===== src/rtl/bp_pkg.sv =====
// Shared branch-predictor types: the resolved-branch update record fed to the BHT.
package bp_pkg;

   typedef logic [31:0] addr_t;

   typedef struct packed {
      addr_t pc;
      addr_t dest;
      logic  taken;
   } bp_update_t;

endpackage


===== src/rtl/bp_update_fifo.sv =====
// Entry storage for bp_update_queue: DEPTH x bp_update_t, one write and one async read port.
// Pointers wrap naturally because DEPTH is a power of two; fullness is tracked by the owner.
module bp_update_fifo
   import bp_pkg::*;
#(
   parameter int DEPTH = 4
) (
   input  logic       clk,
   input  logic       resetn,
   input  logic       wr_en,
   input  bp_update_t wr_data,
   input  logic       rd_en,
   output bp_update_t rd_data
);

   localparam int PW = $clog2(DEPTH);

   bp_update_t    mem [DEPTH];
   logic [PW-1:0] wr_ptr;
   logic [PW-1:0] rd_ptr;

   // NOTE: entry storage is deliberately not reset; stale entries are never visible
   // because the owner's count gates the head, and leaving it unreset allows LUTRAM.
   always_ff @(posedge clk) begin
      if (wr_en) mem[wr_ptr] <= wr_data;
   end

   // NOTE: sequential state uses non-blocking assignments so every flop samples
   // pre-edge values regardless of process ordering.
   always_ff @(posedge clk or negedge resetn) begin
      if (!resetn) begin
         wr_ptr <= '0;
         rd_ptr <= '0;
      end else begin
         if (wr_en) wr_ptr <= wr_ptr + 1'b1;
         if (rd_en) rd_ptr <= rd_ptr + 1'b1;
      end
   end

   assign rd_data = mem[rd_ptr];

endmodule


===== src/rtl/bp_update_queue.sv =====
// Decouples exe-stage branch resolutions from the BHT write port; never stalls exe,
// drops on overflow. Optional macro BP_UPDATE_BYPASS_EN adds an empty-queue bypass.
module bp_update_queue
   import bp_pkg::*;
#(
   parameter int DEPTH     = 4,
   parameter int DROP_BITS = 8
) (
   input  logic                       clk,
   input  logic                       resetn,
   input  logic                       in_valid,
   input  addr_t                      in_pc,
   input  addr_t                      in_dest,
   input  logic                       in_taken,
   output logic                       out_valid,
   output addr_t                      out_pc,
   output addr_t                      out_dest,
   output logic                       out_taken,
   input  logic                       out_ready,
   output logic [$clog2(DEPTH):0]     count,
   output logic [DROP_BITS-1:0]       drop_cnt
);

   localparam int CW = $clog2(DEPTH) + 1;

   bp_update_t head;
   bp_update_t in_upd;
   bp_update_t pres;
   logic       pres_valid;
   logic       empty;
   logic       full;
   logic       deq;
   logic       enq;
   logic       drop;
   logic       byp_hit;

   bp_update_fifo #(.DEPTH(DEPTH)) u_fifo (
      .clk     (clk),
      .resetn  (resetn),
      .wr_en   (enq),
      .wr_data (in_upd),
      .rd_en   (deq),
      .rd_data (head)
   );

   assign empty = (count == '0);
   assign full  = (count == CW'(DEPTH));

   // NOTE: every signal driven here gets a default first so no path can infer a latch.
   always_comb begin
      in_upd     = '{pc: in_pc, dest: in_dest, taken: in_taken};
      deq        = !empty && out_ready;
      byp_hit    = 1'b0;
      pres_valid = !empty;
      pres       = empty ? '0 : head;
`ifdef BP_UPDATE_BYPASS_EN
      // resetn gates the bypass so nothing reaches the BHT while in reset.
      if (empty && in_valid && resetn) begin
         pres_valid = 1'b1;
         pres       = in_upd;
         byp_hit    = out_ready;
      end
`endif
      // A dequeue in the same cycle frees the slot the incoming update needs.
      enq  = in_valid && !byp_hit && (!full || deq);
      drop = in_valid && full && !deq;
   end

   assign out_valid = pres_valid;
   assign out_pc    = pres.pc;
   assign out_dest  = pres.dest;
   assign out_taken = pres.taken;

   always_ff @(posedge clk or negedge resetn) begin
      if (!resetn) begin
         count    <= '0;
         drop_cnt <= '0;
      end else begin
         case ({enq, deq})
            2'b10:   count <= count + 1'b1;
            2'b01:   count <= count - 1'b1;
            default: count <= count;
         endcase
         if (drop && (drop_cnt != '1)) drop_cnt <= drop_cnt + 1'b1;
      end
   end

endmodule


===== config.mk =====
export PLATFORM = asap7
export DESIGN_NAME = bp_update_queue
export DESIGN_NICKNAME = d
export VERILOG_FILES = /design/src/rtl/bp_pkg.sv /design/src/rtl/bp_update_fifo.sv /design/src/rtl/bp_update_queue.sv
export SDC_FILE = /design/constraint.sdc
export NUM_CORES = 1
export LEC_CHECK = 0
export BUFFER_PORTS_ARGS = -buffer_cell BUFx2_ASAP7_75t_R
export CORE_MARGIN = 0.75
export CORE_UTILIZATION = 45
export CORNER = TC
export CTS_CLUSTER_DIAMETER = 20
export CTS_CLUSTER_SIZE = 40
export DETAILED_ROUTE_END_ITERATION = 7
export GPL_TIMING_DRIVEN = 1
export HOLD_SLACK_MARGIN = 8.0
export PLACE_DENSITY = 0.65
export SLEW_MARGIN = 25
export SYNTH_ARGS = -nofsm -noshare
export SYNTH_HDL_FRONTEND = slang
export SYNTH_SLANG_ARGS = --single-unit

===== constraint.sdc =====
# times in ps, capacitances in fF
create_clock -name clk -period 270 [get_ports clk]
set_clock_uncertainty 10 [all_clocks]
set_input_delay 27 -clock clk [delete_from_list [all_inputs] [get_ports clk]]
set_output_delay 27 -clock clk [all_outputs]
set_load 10 [all_outputs]

Yosys cells after proc, flatten, opt, wreduce, memory -nomap -nowiden
Memories as Yosys holds them, arrays and structs flattened.
Cells that the tools add are included.
Widths: inputs -> output; s select.
- flip-flop bits (word level): 15
- output and inout bits: 77
- input bits: 69
- RAM bits: 260
- memories kept: 1
- logic and storage cells: 29
- bits in latches: 0
- memory bits (read-only): 0
- memories (name ; words ; bits a word ; rd ports ; clocked after memory_dff ; wr ports ; line ; RTL):
    u_fifo.mem ; 4 ; 65 ; 1 ; 0 ; 1 ; bp_update_fifo.sv:18 ; bp_update_t mem [DEPTH];
- order comparisons: 0
- equality and inequality tests: 4
- add/subtract/negate cells: 5
- shift-type cells: 0
- bitwise gates (word level): 0
- div/mod/pow operators: 0
- multiplexer cells: 4
- reductions and logical operators: 11
- multiply operators: 0
- operator list (operator ; count):
    $mux 65 ; 1
    $add 8x1->8 const B ; 1
    $ne 8x8->1 const B ; 1
    $pmux 3 s2 ; 1
    $logic_and 1x1->1 ; 5
    $add 2x1->2 const B ; 2
    $add 3x1->3 const B ; 1
    $eq 3x3->1 const B ; 1
    $logic_not 1->1 ; 3
    $logic_not 3->1 ; 1
    $sub 3x1->3 const B ; 1
    $eq 2x1->1 const B ; 1
    $eq 2x2->1 const B ; 1
    $mux 1 ; 2
    $reduce_bool 2->1 ; 1
    $logic_or 1x1->1 ; 1

Longest topological paths before layout
- depth after elaboration: 7
- mapped depth: 8
- mapped depth without buffers: 4

Cells and area by module
A second synthesis with hierarchy kept.
- cell total of the unflattened synthesis: 1607
- area, all modules: 197.749 µm²
- by module, submodules not included (module ; sequential area each (µm²) ; area each (µm²) ; instances ; cells each):
    bp_update_fifo ; 77.332 ; 181.229 ; 1 ; 1458
    bp_update_queue ; 4.170 ; 16.519 ; 1 ; 149

Worst setup path before layout
No wires, ideal clock.
- path kind: register to output
- from: register count[2]
- to: output port out_pc[22]
- path buffers: 3
- cell stages (with the launch flop): 7
- setup slack: -50.2 ps
- data required time: 233.0 ps
- arrival: 283.2 ps
- path through: DFFASRHQNx1 > BUFx3 > INVx2 > OR3x1 > BUFx2 > BUFx2 > OA21x2
- cells in the longest elaborated chain, start to end: 2
- ends and longest elaborated chain (what ; line ; RTL):
    from (decl) ; bp_update_queue.sv:20 ; output logic [$clog2(DEPTH):0] count,
    from (signal assigned) ; bp_update_queue.sv:80 ; 2'b10: count <= count + 1'b1;
    from (signal assigned) ; bp_update_queue.sv:81 ; 2'b01: count <= count - 1'b1;
    from (signal assigned) ; bp_update_queue.sv:82 ; default: count <= count;
    $logic_not 3->1 ; bp_update_queue.sv:46 ; assign empty = (count == '0);
    $mux 65 ; bp_update_queue.sv:55 ; pres = empty ? '0 : head;
    to (decl) ; bp_update_queue.sv:16 ; output addr_t out_pc,
Every way passes these cells.

Worst setup path in the final report
- from: register u_fifo.rd_ptr[0]
- to: output port out_taken
- cells in the longest elaborated chain, start to end: 2
- ends and longest elaborated chain (what ; line ; RTL):
    from (decl) ; bp_update_fifo.sv:20 ; logic [PW-1:0] rd_ptr;
    from (signal assigned) ; bp_update_fifo.sv:36 ; if (rd_en) rd_ptr <= rd_ptr + 1'b1;
    $mem_v2 4x65 ; -- ;
    $mux 65 ; bp_update_queue.sv:55 ;
    to (decl) ; bp_update_queue.sv:18 ; output logic out_taken,
Every way passes these cells.

==> impl_results.md <==
- Post-detailed-placement cell area: 207 sq um
- Sink of the worst hold path: u_fifo.mem[2][18]$_DFFE_PP_
- Synthesized area per cell: 0.132 sq um
- CTS H-Tree Depth: 1
- Final setup fails: 333
- Fill cell total of the finished layout: 2159
- Clock latency of the later-clocked register in the worst-skew pair: 96 ps
- Number of antenna repair diodes: 0
- Transition time of the tightest slew-check pin: 129 ps
- CP cell instances: BUFx6f > BUFx12f > BUFx12f > NAND2x1 > OA211x2 > OA21x2 > BUFx6f
- Crit path buffers/inverters: 4
- Iter 0 DRT Violations: 299
- Clock tree from TritonCTS: done
- Max Fclk: 2620 MHz
- Layout area overhead: 31.3%
- Sum of negative setup slack: -14350 ps
- Vias in the first global route: 14153
- Number of buffers inserted during clock tree synthesis: 10
- Clock period minus final worst setup slack: 381 ps
- First-pass GRT wire length: 7520 um
- Fraction of the cycle the final worst path needs: 1.41
- Die Width: 22.3 um
- Hold depth: 6
- Failing checks: setup timing
- Mapped cell area: 195 sq um
- GRT overflow: 0
- CTS sink count: 275
- Startpoint of the worst hold path: in_dest[17]
- Synthesized netlist cell count: 1474
- DP HPWL: 2840 um
- CP Capture Type: output port
- Vias per Instance: 7.52
- Crit start category: register
- CORE AREA: 427 sq um
- Initial core utilization: 0.456
- Gpl congestion: 0.548
- Fraction of layout instances using a drive strength above 1: 0.534
- Final antenna-violating net count: 0
- Mean routed wirelength per cell: 2.45 um
- Count of nets after finishing: 2035
- Final Routed Wirelength: 5200 um
- IO Pins: 146
- Clock buffer depth: 3
- Clock-pin slew on the worst setup and hold paths: 46 ps
- Yosys reg bits: 275
- Global-route total usage across every layer: 0.115
- Reg-to-reg endpoint: u_fifo.mem[0][27]$_DFFE_PP_
- Total power draw: 8.75 mW
- Residual DRC: 0
- Root Driver: BUFx4
- Number of endpoints with negative hold slack in the final report: 0
- Crit Path Max Fanout: 10
- Endpoint required time on the critical path: 233 ps
- Arrival time of the worst setup path: 344 ps
- Number of synthesis warnings: 1
- Setup repair after global routing missed its margin: yes
- Count of placed standard cells in the final layout, fillers left out: 2119
- DR vias: 15931
- Leakage power total: 255 nW
- Area of the die: 497 sq um
- Port Buffers: 145
- Number of standard-cell rows in the floorplan: 76
- Slowest stage cell on the critical path: DFFASRHQNx1
- Worst setup timing slack at the placement stage: -32.7 ps
- Maximum number of pins on one net before global-route repair: 66
- Count of distinct cell types in the synthesized netlist: 34
- Number of pins with negative max-slew slack in the final report: 0
- 1st-pass router iterations: 4
- Final standard cell area without fillers: 256 sq um
- Biggest cell delay along the critical path: 66 ps
- Number of instances in the placed design: 1731
- Hold Slack: 8.60 ps
- Total of max-cap violations: 0
- Die height: 22.3 um
- Slew margin rel.: 0.595
- Result of the run: finished with violations
- Critical R2R Launch: count[2]$_DFFE_PN0P_
- Slack of the critical path: -111 ps
- Reg2Reg Setup Slack: -51 ps
- Worst setup path category: reg2out
- Kind of cell with the highest combined delay on the critical path: buffers and inverters
- Power density normalized to cell area: 34200 nW/um^2
- Post-layout util: 0.599
- Fraction of the yosys area taken by sequential cells: 0.419
- Kind of path behind the tightest hold check: in2reg
- Count of cells along the worst register-to-register path: 8
- Largest vdd supply drop: 15.9 mV
-- placed cells by master (no fill, tap or decap), types with 9 or more instances in the layout --
| cell | instances |
|---|---|
| AO21x2 | 136 |
| TIEHIx1 | 15 |
| BUFx2 | 360 |
| DFFHQNx1 | 260 |
| AO21x1 | 62 |
| DFFASRHQNx1 | 15 |
| OR3x1 | 72 |
| OA211x2 | 131 |
| AND3x1 | 74 |
| AOI21x1 | 132 |
| BUFx12f | 65 |
| BUFx4f | 14 |
| OA21x2 | 135 |
| NAND2x1 | 124 |
| INVx1 | 142 |
| BUFx6f | 110 |
| BUFx3 | 44 |
| NAND2x2 | 9 |
-- final cells by class --
cell class | count | area (sq um) | share of cell area
clock buffer | 13 | 2.22 | 0.00867
inverter | 149 | 6.87 | 0.0269
multi-input combinational | 911 | 93.0 | 0.364
sequential | 275 | 81.5 | 0.319
tap | 152 | 4.43 | 0.0173
tie | 15 | 0.656 | 0.00257
timing repair buffer | 603 | 66.9 | 0.262
timing repair inverter | 1 | 0.102 | 0.000399
-- logic make-up after synthesis --
logic type | after synthesis | synth area share
xor gates and xnor gates | 6 | 0.00494
buffers and inverters | 289 | 0.108
AOI/OAI and AO/OA | 599 | 0.329
other | 1 | 0.000225
and+or+nand+nor | 304 | 0.139
DFF | 275 | 0.419
-- flip-flops by register name, summed over array words and instances (netlist names) --
register,flops
u_fifo.mem,260
drop_cnt,8
count,3
u_fifo.rd_ptr,2
u_fifo.wr_ptr,2
-- cells in the mapped netlist --
cell type,count,area (sq um)
AND2x4,2,0.292
INVx4,1,0.0875
XNOR2x2,5,0.802
BUFx3,19,1.66
OA21x2,135,13.8
OR3x1,73,6.39
OR5x1,3,0.350
BUFx4f,7,0.816
AOI21x1,132,15.4
BUFx6f,18,2.62
BUFx12f,12,3.15
BUFx2,84,6.12
OAI21x1,2,0.233
DFFHQNx1,260,75.8
NAND2x2,1,0.146
OA211x2,131,15.3
DFFASRHQNx1,15,5.69
OR2x2,1,0.0875
AOI22x1,1,0.146
AND2x2,2,0.175
AO21x2,136,13.9
INVx3,1,0.0729
TIEHIx1,1,0.0437
INVx1,146,6.39
NOR2x1,5,0.437
AND4x2,1,0.117
INVx2,1,0.0583
OR4x1,6,0.612
XOR2x2,1,0.160
AND4x1,3,0.306
AND3x1,74,6.47
AO21x1,62,5.42
NAND2x1,132,11.5
AND5x1,1,0.117
-- worst max-delay path by stage --
stage,from,end,slack [ps],depth (start not counted)
3_3_place_gp,u_fifo.rd_ptr[0]$_DFFE_PN0P_,out_dest[5],-29,6
2_1_floorplan,u_fifo.rd_ptr[0]$_DFFE_PN0P_,out_pc[10],-3,6
3_5_place_dp,u_fifo.rd_ptr[0]$_DFFE_PN0P_,out_dest[5],-33,6
5_1_grt,u_fifo.rd_ptr[0]$_DFFE_PN0P_,out_pc[3],-126,7
6_report,u_fifo.rd_ptr[0]$_DFFE_PN0P_,out_taken,-111,7
4_1_cts,u_fifo.rd_ptr[0]$_DFFE_PN0P_,out_dest[2],-111,7
-- repair_timing --
action / 4_1_cts / 5_1_grt
pin swaps: 35 / 65
endpoints found under the hold margin: 287 / 19
gates cloned: 21 / 26
hold buffers: 276 / 11
endpoints found under the setup margin: 327 / 334
resized for setup: 308 / 144
setup buffers: 14 / 37
-- where the power goes --
part           switching, mW  internal [mW]
registers              0.366           2.26
clock network          0.357          0.165
logic                   2.81           2.78
total                   3.54           5.21
-- worst reg2reg max path: stages (launching register included) --
cell	delay (ps)
DFFASRHQNx1	80
BUFx3	29
OR4x1	43
BUFx6f	26
BUFx6f	20
NAND2x2	21
BUFx6f	32
BUFx12f	24
AO21x2	23
-- layer usage --
metal,up-vias,GRT usage,wire (um)
M7,-,0,0
M6,0,0,0
M5,0,0.0135,82
M4,96,0.0188,480
M3,927,0.242,2570
M2,8896,0.284,2060
M1,6012,-,-
Power figures use the tool's default switching activity.
